File: src/rtl/fetch_stage_pkg.sv
// ============================================================================
// Module : fetch_stage_pkg
// Brief  : Shared definitions for the fetch stage and its consumers.
//          - fetch_state_t : fetch sequencer state encodings (2 bits)
//          - NOP_INSTR     : canonical bubble instruction (addi x0,x0,0);
//                            decode also uses this value for its own bubbles
//          - PC_STEP       : byte distance between sequential instructions
// Rev    : 1.0  initial release
// ============================================================================
`default_nettype none

package fetch_stage_pkg;

  typedef enum logic [1:0] {
    FS_IDLE  = 2'd0,   // one dead cycle after reset before the first request
    FS_FETCH = 2'd1,   // request outstanding at pc
    FS_HOLD  = 2'd2,   // response parked in the hold buffer, waiting on stall
    FS_DRAIN = 2'd3    // squashed request still in flight, response discarded
  } fetch_state_t;

  localparam logic [31:0] NOP_INSTR = 32'h0000_0013;
  localparam int unsigned PC_STEP   = 4;

endpackage

`default_nettype wire

File: src/rtl/fetch_stage_if_id_reg.sv
// ============================================================================
// Module : if_id_reg
// Brief  : IF/ID pipeline register holding {pc, instr, valid}.
//          squash has priority over load and turns the slot into a NOP
//          bubble; the pc field is left untouched by a squash because
//          nothing downstream looks at it while valid is low.
// Ports  : clk, rst        clock / synchronous active-high reset
//          load            capture pc_in/instr_in as a valid instruction
//          squash          invalidate the slot (instr forced to NOP)
//          pc_in, instr_in payload to capture
//          pc, instr, valid registered IF/ID contents
// Rev    : 1.0  initial release
// ============================================================================
`default_nettype none

module if_id_reg
  import fetch_stage_pkg::*;
#(
  parameter int XLEN = 32
) (
  input  logic            clk,
  input  logic            rst,
  input  logic            load,
  input  logic            squash,
  input  logic [XLEN-1:0] pc_in,
  input  logic [31:0]     instr_in,
  output logic [XLEN-1:0] pc,
  output logic [31:0]     instr,
  output logic            valid
);

  always_ff @(posedge clk) begin
    if (rst) begin
      pc    <= '0;
      instr <= NOP_INSTR;
      valid <= 1'b0;
    end else if (squash) begin
      instr <= NOP_INSTR;
      valid <= 1'b0;
    end else if (load) begin
      pc    <= pc_in;
      instr <= instr_in;
      valid <= 1'b1;
    end
  end

endmodule

`default_nettype wire

File: src/rtl/fetch_stage.sv
// ============================================================================
// Module : fetch_stage
// Brief  : PC register, instruction-memory fetch sequencer and IF/ID
//          register. Accepts stall (pc_write/if_id_write) from the hazard
//          unit and flush/redirect from EX; delivers {pc, instr, valid}
//          to decode. Sustains one instruction per cycle with a
//          zero-latency instruction memory.
// Params : XLEN      address/PC width
//          RESET_PC  PC after reset (low two bits must be zero)
// Ports  : clk, rst          clock / synchronous active-high reset
//          pc_write          1 = PC may advance
//          if_id_write       1 = IF/ID may load
//          flush             squash IF/ID and redirect to redirect_pc
//          redirect_pc       redirect target (low two bits ignored)
//          imem_req          fetch request valid (decoded from state)
//          imem_addr         fetch address, stable until imem_rvalid
//          imem_rdata        instruction word, valid with imem_rvalid
//          imem_rvalid       response strobe, may coincide with request
//          if_id_pc          PC of the instruction in IF/ID
//          if_id_instr       instruction in IF/ID (NOP when invalid)
//          if_id_valid       IF/ID holds a real instruction
//          stall_cycles      (FETCH_PERF_CNT_EN) cycles a valid IF/ID
//                            instruction was held by a stall, saturating
//          flush_count       (FETCH_PERF_CNT_EN) flushes seen, saturating
// Config : define FETCH_PERF_CNT_EN to add the two performance counters.
// Rev    : 1.0  initial release
// ============================================================================
`default_nettype none

module fetch_stage
  import fetch_stage_pkg::*;
#(
  parameter int              XLEN     = 32,
  parameter logic [XLEN-1:0] RESET_PC = '0
) (
  input  logic            clk,
  input  logic            rst,
  input  logic            pc_write,
  input  logic            if_id_write,
  input  logic            flush,
  input  logic [XLEN-1:0] redirect_pc,
  output logic            imem_req,
  output logic [XLEN-1:0] imem_addr,
  input  logic [31:0]     imem_rdata,
  input  logic            imem_rvalid,
  output logic [XLEN-1:0] if_id_pc,
  output logic [31:0]     if_id_instr,
  output logic            if_id_valid
`ifdef FETCH_PERF_CNT_EN
  ,
  output logic [31:0]     stall_cycles,
  output logic [31:0]     flush_count
`endif
);

  localparam logic [XLEN-1:0] PC_INC     = XLEN'(PC_STEP);
  localparam logic [XLEN-1:0] ALIGN_MASK = ~(XLEN'(3));

  fetch_state_t    state, state_nxt;
  logic [XLEN-1:0] pc, pc_nxt;
  // Address of a squashed request still awaiting its response; imem_addr
  // must stay on it until the response arrives even though pc has already
  // moved to the redirect target.
  logic [XLEN-1:0] drain_addr, drain_addr_nxt;
  // Hold buffer: a response that arrived while IF/ID was stalled.
  logic [XLEN-1:0] hold_pc, hold_pc_nxt;
  logic [31:0]     hold_instr, hold_instr_nxt;

  logic            advance;
  logic [XLEN-1:0] pc_plus;
  logic [XLEN-1:0] redirect_aligned;

  logic            ifid_load;
  logic            ifid_squash;
  logic [XLEN-1:0] ifid_pc_in;
  logic [31:0]     ifid_instr_in;

  assign advance          = pc_write & if_id_write;
  assign pc_plus          = pc + PC_INC;          // wraps modulo 2^XLEN
  assign redirect_aligned = redirect_pc & ALIGN_MASK;

  // --------------------------------------------------------------------------
  // State register, PC, drain address and hold buffer
  // --------------------------------------------------------------------------
  always_ff @(posedge clk) begin
    if (rst) begin
      state      <= FS_IDLE;
      pc         <= RESET_PC;
      drain_addr <= RESET_PC;
      hold_pc    <= '0;
      hold_instr <= NOP_INSTR;
    end else begin
      state      <= state_nxt;
      pc         <= pc_nxt;
      drain_addr <= drain_addr_nxt;
      hold_pc    <= hold_pc_nxt;
      hold_instr <= hold_instr_nxt;
    end
  end

  // --------------------------------------------------------------------------
  // Next-state, request decode and IF/ID control
  // --------------------------------------------------------------------------
  always_comb begin
    state_nxt      = state;
    pc_nxt         = pc;
    drain_addr_nxt = drain_addr;
    hold_pc_nxt    = hold_pc;
    hold_instr_nxt = hold_instr;
    ifid_load      = 1'b0;
    ifid_squash    = 1'b0;
    ifid_pc_in     = pc;
    ifid_instr_in  = imem_rdata;
    imem_req       = 1'b0;
    imem_addr      = pc;

    case (state)
      FS_IDLE: begin
        // Responses left over from before reset land here and are ignored.
        state_nxt = FS_FETCH;
      end

      FS_FETCH: begin
        imem_req = 1'b1;
        if (imem_rvalid && advance) begin
          ifid_load = 1'b1;
          pc_nxt    = pc_plus;
        end else if (imem_rvalid) begin
          // Decode is stalled: park the word so the request can retire.
          hold_pc_nxt    = pc;
          hold_instr_nxt = imem_rdata;
          state_nxt      = FS_HOLD;
        end else if (advance) begin
          ifid_squash = 1'b1;               // bubble while memory is slow
        end
      end

      FS_HOLD: begin
        if (advance) begin
          ifid_load      = 1'b1;
          ifid_pc_in     = hold_pc;
          ifid_instr_in  = hold_instr;
          pc_nxt         = pc_plus;
          hold_pc_nxt    = '0;
          hold_instr_nxt = NOP_INSTR;
          state_nxt      = FS_FETCH;
        end
      end

      FS_DRAIN: begin
        imem_req  = 1'b1;
        imem_addr = drain_addr;
        if (imem_rvalid) begin
          state_nxt = FS_FETCH;             // stale word is dropped
        end
      end

      default: begin
        state_nxt = FS_IDLE;
      end
    endcase

    // Flush overrides everything above, including a stall.
    if (flush) begin
      ifid_load      = 1'b0;
      ifid_squash    = 1'b1;
      hold_pc_nxt    = '0;
      hold_instr_nxt = NOP_INSTR;
      pc_nxt         = redirect_aligned;
      if ((state == FS_FETCH || state == FS_DRAIN) && !imem_rvalid) begin
        // A request is still in flight; its response must be absorbed
        // before a new address can be issued.
        state_nxt = FS_DRAIN;
        if (state == FS_FETCH) begin
          drain_addr_nxt = pc;
        end
      end else begin
        state_nxt = FS_FETCH;
      end
    end
  end

  // --------------------------------------------------------------------------
  // IF/ID pipeline register
  // --------------------------------------------------------------------------
  if_id_reg #(
    .XLEN (XLEN)
  ) u_if_id_reg (
    .clk      (clk),
    .rst      (rst),
    .load     (ifid_load),
    .squash   (ifid_squash),
    .pc_in    (ifid_pc_in),
    .instr_in (ifid_instr_in),
    .pc       (if_id_pc),
    .instr    (if_id_instr),
    .valid    (if_id_valid)
  );

`ifdef FETCH_PERF_CNT_EN
  // --------------------------------------------------------------------------
  // Saturating performance counters
  // --------------------------------------------------------------------------
  always_ff @(posedge clk) begin
    if (rst) begin
      stall_cycles <= '0;
      flush_count  <= '0;
    end else begin
      if (if_id_valid && !advance && !flush && (stall_cycles != 32'hFFFF_FFFF)) begin
        stall_cycles <= stall_cycles + 32'd1;
      end
      if (flush && (flush_count != 32'hFFFF_FFFF)) begin
        flush_count <= flush_count + 32'd1;
      end
    end
  end
`endif

endmodule

`default_nettype wire

File: config.mk
export PLATFORM = ihp-sg13g2
export DESIGN_NAME = fetch_stage
export DESIGN_NICKNAME = d
export VERILOG_FILES = /design/src/rtl/fetch_stage_pkg.sv /design/src/rtl/fetch_stage_if_id_reg.sv /design/src/rtl/fetch_stage.sv
export SDC_FILE = /design/constraint.sdc
export NUM_CORES = 1
export LEC_CHECK = 0
export ABC_AREA = 1
export BUFFER_PORTS_ARGS = -buffer_cell sg13g2_buf_2
export CORE_UTILIZATION = 52
export DETAILED_ROUTE_END_ITERATION = 16
export PLACE_DENSITY = 0.79
export SYNTH_ARGS = -nofsm -noshare
export SYNTH_HDL_FRONTEND = slang
export SYNTH_HIERARCHICAL = 1
export SYNTH_SLANG_ARGS = --single-unit
File: constraint.sdc
create_clock -name clk -period 2 [get_ports clk]
set_input_delay 0.2 -clock clk [delete_from_list [all_inputs] [get_ports clk]]
set_output_delay 0.2 -clock clk [all_outputs]
set_load 0.01 [all_outputs]
# Word-level counts from Yosys, hierarchy flattened
# Cells that the tools add are included.
dict set report totals {
  output_inout_bits 98
  reg_bits 195
  elab_cells 73
  inputBits 70
}
dict set report op_classes {
  muxes 33
  add_sub_neg 1
  n_bitwise 2
  n_reduce_logical 16
  eq_ne 12
}
# op count
set ops {}
lappend ops {{two-way mux 32 bit} 14}
lappend ops {{one-hot mux 32 bit (2 select lines)} 3}
lappend ops {{adder 32 x 3 -> 32 bit (second input constant)} 1}
lappend ops {{inequality test 3 bit (second input constant)} 5}
lappend ops {{two-way mux 2 bit} 6}
lappend ops {{AND reduction 3 bit} 3}
lappend ops {{two-way mux 1 bit} 8}
lappend ops {{inequality test 2 bit (second input constant)} 4}
lappend ops {{one-hot mux 2 bit (4 select lines)} 1}
lappend ops {{AND reduction 4 bit} 2}
lappend ops {{OR reduction 2 bit} 3}
lappend ops {{equality test 2 bit (second input constant)} 2}
lappend ops {{nonzero test 3 bit} 1}
lappend ops {{equality test 2 x 1 -> 1 bit (second input constant)} 1}
lappend ops {{logical AND 1 bit} 2}
lappend ops {{logical NOT 2 bit} 1}
lappend ops {{one-hot mux 1 bit (2 select lines)} 1}
lappend ops {{AND reduction 2 bit} 1}
lappend ops {{nonzero test 2 bit} 1}
lappend ops {{bitwise AND 1 bit} 1}
lappend ops {{logical NOT 1 bit} 1}
lappend ops {{logical OR 1 bit} 1}
lappend ops {{inverter 1 bit} 1}

# Logic depth before layout (Yosys ltp)
# Gate-level depths: netlist of run 1.
dict set report logic_depth {
  depth_word 8
  ltp_mapped 15
  ltp_nobuf 15
}

# Cells and area by module
# Netlist of run 1, hierarchy kept.
# module cells_per_inst area_per_inst_um2 seq_area_each_um2 instances
set by_module_without_submodules {}
lappend by_module_without_submodules {fetch_stage 804 12255.2 6074.6 1}
lappend by_module_without_submodules {if_id_reg 350 5621.0 3184.3 1}

# Worst setup path after synthesis of run 1
# No wires, ideal clock.
dict set report synth_path {
  kind {register to register}
  start {register, netlist name pc[3]}
  end {register, netlist name pc[31]}
  arrival_ns 1.984
  stages_incl_launch_ff 16
  slack_ns -0.110
  setup_ns 0.126
  synth_period_minus_slack_ns 2.110
  t_required_ns 1.874
  n_path_buf 0
  path_cell_list {dfrbpq_1 -> nand2_2 -> nor3_2 -> nand4_1 -> nor3_2 -> nand4_1 -> nor3_2 -> nand4_1 -> nor3_2 -> nand4_1 -> nor3_2 -> nand2_2 -> nand2_1 -> nand3_1 -> nand2_1 -> a21oi_2}
}

==> impl_metrics.ini, run 1 <==
[logic_synthesis]
seq_area_frac_synth_pct = 51.8
yosysTopAreaCell = dfrbpq_1
synth_compound_area_share_pct = 14.9
synth_cells = 1154
synth_xor_area_share_pct = 0.325
ys_warn_count = 4
synth_comb_area_leader = simple AND/OR/NAND/NOR gates
avgSynthCellArea_um2 = 15.5
synthSimpleGateAreaFrac_pct = 20.2
synth_top_area_share_pct = 51.8
muxShareOfSynthArea_pct = 3.46
synth_area_mm2 = 0.0179
synthDistinctLibCells = 33
ys.flop_type = dfrbpq_1
netlist_top_cells_area = dfrbpq_1 (52%), nand2_1 (9.4%), a21oi_1 (5.0%)
ys_ff_latch = 189

[drt]
antenna_left = 0
drc_errors = 0
finalWirelength_um = 36700
drt_iter0_drc = 481
dr_wl_metal4_um = 1340
drt-wirelength-per-cell_um = 22.7
vias = 8743
avgViaCountPerCell = 5.41
metal2Wirelength_um = 19400
wl_metal3_um = 16000
dr.pass1.iters = 4

[grt]
grt_pass1_wl_um = 56800
grt_max_degree = 17
grtUsageTotal_pct = 9.94
gr-total-overflow = 0
antenna_found_initial = 0
grt_pass1_vias = 8854

[clock_network]
clockBufferDepth = 3
cts_tree = done
h-tree-depth = 5
cts_buffers = 49
clockRootBuffer = buf_8
insertion_delay_ns = 0.37
cts.clk_slew.worst_paths_ns = 0.03
cts.sinks = 189

[cells_and_area]
fin_nets = 1683
drive_above_1_share_pct = 16.8
area_growth_pct = 25.3
insertedDiodeCount = 0
final_area_mm2 = 0.0224
multi_input_area_mm2 = 0.00696
fill_cells = 1697
area.sequential_mm2 = 0.00926
layout_commonest_cell = nand2_1
layout_common_cells = nand2_1 (230), tiehi (189), dfrbpq_1 (186), buf_2 (172), buf_1 (136)

[sta]
finalHoldViolations = 0
finClkSkew_ns = 0.00572
fmax_mhz = 482
tightest_slew_ns = 0.373
fin_crit_ns = 2.08
drv_fanout = 1
setup_tns_ns = -0.257
setup_viol = 6
period_share_pct = 104
slew_headroom_pct = 85.1
grt_setup_unrepaired = true
fin_ws_ns = -0.0766
slew_violations = 0

[power_and_ir_drop]
cellInternalPower_mw = 7.84
p_switching_mw = 1.55
peakVddDrop_uv = 23200
power_frac_comb_pct = 6.2
p_leak_nw = 816
p_seq_share_pct = 56.2
p_sw_share_pct = 16.5
p_per_area_mw_per_mm2 = 419
p_clk_share_pct = 37.6
totalPowerFinal_mw = 9.40

[setup_path]
path_buf_inv = 2
crit_family = simple AND/OR/NAND/NOR gates
cp-start-kind = flip-flop
worstPathArrival_ns = 2.32
reg2reg_depth = 17
cp.required_ns = 2.25
cpMostUsedCell = nor3_2
r2r_start = pc[2]
critPathMaxFanout = 3
worstSetupPathType = flip-flop to flip-flop
crit_chain = nand2_2 -> nor3_2 -> nand4_1 -> nor3_2 -> nand4_1 -> nor3_2 -> nand4_1 -> buf_2 -> nor3_2 -> nand4_1 -> buf_2 -> nor3_2 -> nand2_2 -> nand2_2 -> nand3_1 -> nand2_1 -> a21oi_2
r2r_end = pc[31]
critPathMaxStageDelay_ns = 0.19
slowest_stage = dfrbpq_2
rrSetupSlack_ns = -0.08
endpoint_kind = flip-flop

[worst_hold_path]
hp-start = imem_rdata[19]
holdPathStages = 3
min_path_type = primary input to flip-flop
whs_endpoint = hold_instr[19]

[floorplanning]
nWellTaps = 0
die-area_mm2 = 0.0486
io_pins = 168
die_x_um = 220
start_util_pct = 53.3
rows = 48
die_h_um = 220
core_mm2 = 0.0335

[placement]
place_area_mm2 = 0.0208
hpwl_um = 28400
io_buffers = 163
post-place-ws_ns = -0.0145
gp_congestion = 0.526

[job]
maxCapViolations = 0

[run_status]
status = finished with violations
violations = fanout limit, setup timing
[final cells by class]
class                           instances  share of cell area [%]
Clock buffer                           50                    6.74
Clock inverter                          3                  0.0729
Inverter                              120                    3.00
Multi-Input combinational cell        750                    31.0
Sequential cell                       189                    41.3
Tie cell                              193                    6.25
Timing Repair Buffer                  310                    11.5
[state kept, by name, indices dropped and copies added, names as in the netlist]
signal	cells
state	2
hold_pc	30
u_if_id_reg/instr	32
drain_addr	30
u_if_id_reg/valid	1
pc	30
hold_instr	32
u_if_id_reg/pc	32
[worst register-to-register path, delay by kind of cell (launching register included)]
family / cells / stage delay (ns)
AOI/OAI and AO/OA: 1 / 0.05
buffers and inverters: 2 / 0.24
DFF: 1 / 0.19
and+or+nand+nor: 14 / 1.49
[logic make-up after synthesis]
| group | after synthesis |
|---|---|
| other | 3 |
| and+or+nand+nor | 436 |
| DFF | 189 |
| muxes | 34 |
| AOI/OAI and AO/OA | 276 |
| buffers and inverters | 212 |
| xor gates and xnor gates | 4 |
[how the worst max path moves through the flow]
| stage | end | startpoint | cells past startpoint |
|---|---|---|---|
| after floorplan | pc[31] | pc[3] | 15 |
| after global placement | pc[31] | pc[3] | 16 |
| after detailed placement | pc[31] | pc[3] | 16 |
| after CTS | pc[31] | pc[2] | 16 |
| after global routing | pc[31] | pc[3] | 17 |
| final | pc[31] | pc[2] | 17 |
[Yosys cell counts (3+ instances only)]
| cell | count |
|---|---|
| buf_2 | 6 |
| nor3_1 | 10 |
| nor2b_1 | 33 |
| dfrbpq_1 | 189 |
| nor3_2 | 5 |
| inv_1 | 116 |
| a21oi_1 | 98 |
| o21ai_1 | 97 |
| buf_1 | 66 |
| mux2_1 | 33 |
| nand4_1 | 4 |
| nor2_1 | 82 |
| nand2_2 | 3 |
| nand2_1 | 232 |
| nand2b_2 | 30 |
| xnor2_1 | 4 |
| buf_8 | 17 |
| inv_2 | 3 |
| a22oi_1 | 77 |
| nand3_1 | 31 |
[per-stage QoR]
stage	std cells	util, %	hold slack [ns]
floorplan	1344	-	0.271
global route	1615	66.8	0.00571
global placement	1552	62.0	0.279
detailed placement	1553	62.0	0.284
CTS	1611	66.7	0.00518
finish	1615	66.8	0.0291
[timing repair]
action	CTS	global route
resized for setup	2	1
endpoints found under the setup margin	3	41
pin swaps	1	1
hold buffers	2	0
setup buffers	3	4
endpoints found under the hold margin	1	0
[layer usage]
layer | GRT usage (%) | share of wire (%) | vias up
Metal1 | - | - | 4652
Metal2 | 24.7 | 53 | 3857
Metal3 | 15.8 | 44 | 234
Metal4 | 0.172 | 3.7 | 0
Metal5 | 0 | 0 | -
[power by group through the flow]
stage / clock [mW] / sequential, mW / combinational (mW)
after floorplan: 0 / 5.31 / 0.393
after global placement: 0 / 5.32 / 0.560
after detailed placement: 0 / 5.32 / 0.569
after CTS: 3.58 / 5.28 / 0.577
after global routing: 3.74 / 5.28 / 0.650
final: 3.53 / 5.28 / 0.583
No activity file was read; power rests on OpenSTA's default activity.
==> run 2, diff against run 1 <==
ABC_AREA = unset   (was 1)
CAP_MARGIN = 10   (was unset)
PLACE_DENSITY = 0.78   (was 0.79)
==> impl_metrics.ini, run 2 <==
[power_and_ir_drop]
p_switching_mw = 1.53
p_per_area_mw_per_mm2 = 409
power_frac_comb_pct = 6.1
p_seq_share_pct = 56.2
peakVddDrop_uv = 5650
p_clk_share_pct = 37.8
p_sw_share_pct = 16.4
totalPowerFinal_mw = 9.36
cellInternalPower_mw = 7.82
p_leak_nw = 884

[clock_network]
cts_tree = done
clockRootBuffer = buf_8
cts_buffers = 49
cts_setup_buffers = 0
cts.clk_slew.worst_paths_ns = 0.03
insertion_delay_ns = 0.37
cts.sinks = 189
clockBufferDepth = 3
h-tree-depth = 5

[cells_and_area]
drive_above_1_share_pct = 15.3
fill_cells = 1709
insertedDiodeCount = 0
area_growth_pct = 23.4
layout_common_cells = dfrbpq_1 (189), tiehi (189), buf_2 (174), nand2_1 (172), a21oi_1 (142)
reg.largest.list = hold_instr: 32 flops, u_if_id_reg/instr: 32 flops, u_if_id_reg/pc: 32 flops
fin_nets = 1581

[run_status]
violations = fanout limit
status = finished with violations

[logic_synthesis]
yosysMostFrequentCell = dfrbpq_1
netlist_top_cells_area = dfrbpq_1 (50%), mux2_1 (12%), a21oi_1 (6.9%)
synth_top_area_share_pct = 49.9
yosysTopAreaCell = dfrbpq_1
synth_compound_area_share_pct = 9.35
synth_xor_area_share_pct = 1.88
synth_top_cells_by_count = dfrbpq_1 (189), nand2_1 (172), a21oi_1 (142), mux2_1 (123), buf_1 (75)
synthDistinctLibCells = 34
synth_area_mm2 = 0.0185
synth_comb_area_leader = simple AND/OR/NAND/NOR gates
muxShareOfSynthArea_pct = 12.4
synth_cells = 1079
synthSimpleGateAreaFrac_pct = 19.0
seq_area_frac_synth_pct = 49.9
avgSynthCellArea_um2 = 17.2
ys_ff_latch = 189
ys.flop_type = dfrbpq_1
ys_warn_count = 4

[setup_path]
reg2reg_depth = 6
cp-start-kind = flip-flop
worstSetupPathType = flip-flop to output port
r2r_start = pc[5]
r2r_end = pc[30]
rrSetupSlack_ns = 0.34
endpoint_kind = output port
critPathMaxFanout = 8
worstPathArrival_ns = 1.49
cp.required_ns = 1.80

[sta]
tightest_slew_ns = 0.337
drv_fanout = 1
slew_violations = 0
setup_viol = 0
slew_headroom_pct = 86.6
fin_crit_ns = 1.69
setup_tns_ns = 0
grt_setup_unrepaired = false
holdWs_ns = 0.0200
period_share_pct = 84.5
finalHoldViolations = 0
fmax_mhz = 592
finClkSkew_ns = 0.00564

[drt]
wl_metal3_um = 16500
drt_iter0_drc = 387
drc_errors = 0
finalWirelength_um = 36500
metal2Wirelength_um = 19200
dr_wl_metal4_um = 867
vias = 8344
drt-wirelength-per-cell_um = 24.2
avgViaCountPerCell = 5.52
dr.pass1.iters = 4
antenna_left = 0

[floorplanning]
die-area_mm2 = 0.0501
die_x_um = 224
core_mm2 = 0.0349
rows = 49
nWellTaps = 0
io_pins = 168
start_util_pct = 53.2
die_h_um = 224

[grt]
gr-total-overflow = 0
grtUsageTotal_pct = 9.60
grt_pass1_wl_um = 57300
antenna_found_initial = 0
grt_pass1_vias = 8743
grt_max_degree = 17

[placement]
hpwl_um = 28600
io_buffers = 163
gp_congestion = 0.521

[worst_hold_path]
hp-start = imem_rdata[20]
whs_endpoint = hold_instr[20]
holdPathStages = 3
min_path_type = primary input to flip-flop

[job]
maxCapViolations = 0
run 2: cell count changes after synthesis, moves of 30 or more:
cell / previous run / this run
nand2_1: 232 / 172
a22oi_1: 77 / 5
nand2b_2: 30 / 0
a21oi_1: 98 / 142
nor2_1: 82 / 18
nand3_1: 31 / 71
nor2b_1: 33 / 67
o21ai_1: 97 / 36
mux2_1: 33 / 123
inv_1: 116 / 11
nand2b_1: 2 / 32
run 2: critical path: stages, from the launching register on:
cell and delay, ns:
dfrbpq_1 0.23, nand2_1 0.26, buf_4 0.19, buf_1 0.14
mux2_1 0.18, buf_2 0.10
run 2: stage by stage:
| stage | cell area [um2] | std cells | setup WS, ns | util (%) |
|---|---|---|---|---|
| global route | 22900 | 1512 | 0.199 | 65.7 |
| global placement | 21100 | 1442 | 0.349 | 60.5 |
| finish | 22900 | 1512 | 0.310 | 65.7 |
| CTS | 22800 | 1508 | 0.284 | 65.5 |
| floorplan | 19900 | 1269 | 0.507 | - |
| detailed placement | 21100 | 1442 | 0.330 | 60.5 |
run 2: power groups by stage:
stage	Sequential, mW	Clock, mW	Combinational (mW)
3_5_place_dp	5.30	0	0.534
5_1_grt	5.26	3.73	0.627
6_report	5.26	3.53	0.566
3_3_place_gp	5.30	0	0.527
4_1_cts	5.25	3.58	0.555
2_1_floorplan	5.26	0	0.412
run 2: layout make-up:
class	instances	area, um2	share of cell area [%]
repair buffers	313	2760	12.0
multi-input cells	754	7900	34.5
flip-flops and latches	189	9260	40.4
clock buffers	49	1500	6.57
clock inverters	3	16.3	0.0713
inverters	11	59.9	0.262
tie cells	193	1400	6.12
run 2: how the worst max path moves through the flow:
stage / depth (start not counted) / from / end
2_1_floorplan: 10 / flush / u_if_id_reg/pc[10]
3_3_place_gp: 9 / imem_rvalid / u_if_id_reg/instr[20]
3_5_place_dp: 9 / if_id_write / u_if_id_reg/instr[18]
4_1_cts: 5 / state[0] / imem_addr[30]
5_1_grt: 8 / state[0] / u_if_id_reg/instr[17]
6_report: 5 / state[0] / imem_addr[30]
run 2: kinds of logic after synthesis:
group,after synthesis
XOR/XNOR,24
buffers and inverters,133
multiplexers,126
flip-flops,189
other,3
AO/OA/AOI/OAI,188
AND/OR/NAND/NOR,416
run 2: timing repair:
action,CTS,global route
gates resized for setup,0,0
hold buffers,14,4
endpoints found under the hold margin,14,4
run 2: metal layers:
layer / global-route usage [%] / part of all wire (%) / up-vias
Metal5: 0 / 0 / -
Metal4: 0 / 2.4 / 0
Metal3: 15.8 / 45 / 148
Metal2: 23.4 / 52 / 3738
Metal1: - / - / 4458
==> run 3, diff against run 2 <==
CORE_UTILIZATION = 55   (was 52)
PLACE_DENSITY = 0.79   (was 0.78)
clock period = 1.73 ns   (was 2 ns; I/O delays follow)
==> impl_metrics.ini, run 3 (synthesis results as in run 2) <==
[cells_and_area]
fin_cells = 1552
utilization_pct = 70.9
layout_common_cells = dfrbpq_1 (189), tiehi (189), buf_2 (175), nand2_1 (172), a21oi_1 (142)
area_growth_pct = 27.2
insertedDiodeCount = 0
fin_nets = 1621
fill_cells = 1577
reg.largest.list = hold_instr: 32 flops, u_if_id_reg/instr: 32 flops, u_if_id_reg/pc: 32 flops
final_area_mm2 = 0.0236
drive_above_1_share_pct = 15.7

[floorplanning]
start_util_pct = 55.7
io_pins = 168
die_h_um = 219
die_x_um = 219
die-area_mm2 = 0.0478
core_mm2 = 0.0333
nWellTaps = 0
rows = 48

[clock_network]
clockRootBuffer = buf_8
cts.clk_slew.worst_paths_ns = 0.03
cts_setup_buffers = 0
cts_tree = done
h-tree-depth = 5
cts_buffers = 49
cts_resized = 0
insertion_delay_ns = 0.37
cts.sinks = 189
clockBufferDepth = 3

[sta]
setup_tns_ns = 0
fmax_mhz = 632
slew_violations = 0
finClkSkew_ns = 0.00703
drv_fanout = 1
period_share_pct = 91.5
holdWs_ns = 0.0316
fin_ws_ns = 0.147
slew_headroom_pct = 86.3
setup_viol = 0
fin_crit_ns = 1.58
tightest_slew_ns = 0.344
finalHoldViolations = 0
grt_setup_unrepaired = false

[setup_path]
worstSetupPathType = flip-flop to output port
endpoint_kind = output port
slowest_stage = dfrbpq_1
critPathMaxStageDelay_ns = 0.23
cp.required_ns = 1.56
worstPathArrival_ns = 1.41
crit_chain = nand2_1 -> buf_2 -> buf_2 -> mux2_1 -> buf_2
cp-start-kind = flip-flop
crit_family = buffers and inverters
r2r_end = u_if_id_reg/pc[0]
reg2reg_depth = 6
r2r_start = state[0]
path_buf_inv = 3
critPathMaxFanout = 8
cpMostUsedCell = buf_2
rrSetupSlack_ns = 0.16

[worst_hold_path]
whs_endpoint = pc[5]
min_path_type = primary input to flip-flop
holdPathStages = 3
hp-start = redirect_pc[5]

[grt]
grt_max_degree = 17
grtUsageTotal_pct = 10.5
grt_pass1_vias = 8934
grt_pass1_wl_um = 59300
antenna_found_initial = 0
gr-total-overflow = 0

[drt]
avgViaCountPerCell = 5.46
antenna_left = 0
drt-wirelength-per-cell_um = 24.3
drt_iter0_drc = 380
dr.pass1.iters = 5
drc_errors = 0
vias = 8474
finalWirelength_um = 37700

[power_and_ir_drop]
p_switching_mw = 1.81
peakVddDrop_uv = 6020
p_clk_share_pct = 37.7
p_leak_nw = 752
p_seq_share_pct = 55.6
p_per_area_mw_per_mm2 = 462
totalPowerFinal_mw = 10.9
power_frac_comb_pct = 6.7
cellInternalPower_mw = 9.10
p_sw_share_pct = 16.6

[placement]
post-place-ws_ns = 0.173
place_area_mm2 = 0.0214
io_buffers = 163
dpl.cell_count = 1456
hpwl_um = 28600
gp_congestion = 0.525

[job]
maxCapViolations = 0

[run_status]
violations = fanout limit
status = finished with violations
## run 3: cell types whose count changed in the layout (fill, tap and decap cells not counted), sizes merged
cell / delta
buf: +14
dlygate4sd3: +26
## run 3: layout make-up
cell class              instances  area (um2)  area share [%]
clock inverters                 3        16.3          0.0692
clock buffers                  49        1500            6.37
inverters                      11        59.9           0.254
flip-flops and latches        189        9260            39.2
repair buffers                353        3460            14.6
tie cells                     193        1400            5.94
multi-input cells             754        7900            33.5
## run 3: how the worst max path moves through the flow
stage | start | end | slack (ns) | cells after the start
2_1_floorplan | flush | u_if_id_reg/pc[10] | 0.26 | 10
3_3_place_gp | imem_rvalid | u_if_id_reg/pc[30] | 0.24 | 7
3_5_place_dp | imem_rvalid | u_if_id_reg/instr[18] | 0.17 | 10
4_1_cts | state[0] | imem_addr[19] | 0.12 | 5
5_1_grt | state[0] | imem_addr[19] | 0.03 | 5
6_report | state[0] | imem_addr[13] | 0.15 | 5
## run 3: routing by layer
layer | track usage [%] | share of wire (%) | wire, um | vias up
Metal2 | 26.1 | 53 | 20100 | 3793
Metal1 | - | - | - | 4532
Metal4 | 0.0276 | 2.1 | 797 | 7
Metal5 | 0.0364 | 0.14 | 51 | -
Metal3 | 16.9 | 44 | 16700 | 142
## run 3: power groups by stage
stage | clock [mW] | sequential, mW | combinational [mW]
finish | 4.11 | 6.06 | 0.736
global route | 4.33 | 6.06 | 0.810
global placement | 0 | 6.11 | 0.651
floorplan | 0 | 6.08 | 0.477
CTS | 4.15 | 6.06 | 0.726
detailed placement | 0 | 6.11 | 0.659
## run 3: repair_timing
action                     CTS  global route
setup endpoints to repair    0             0
hold buffers                44             0
hold endpoints to repair    44             0
## run 3: worst register-to-register path: cells and delay by family (launching register included)
| kind | cells | stage delay, ns |
|---|---|---|
| flip-flops | 1 | 0.23 |
| AND/OR/NAND/NOR | 3 | 0.69 |
| buffers and inverters | 1 | 0.23 |
| AO/OA/AOI/OAI | 1 | 0.11 |
| multiplexers | 1 | 0.17 |
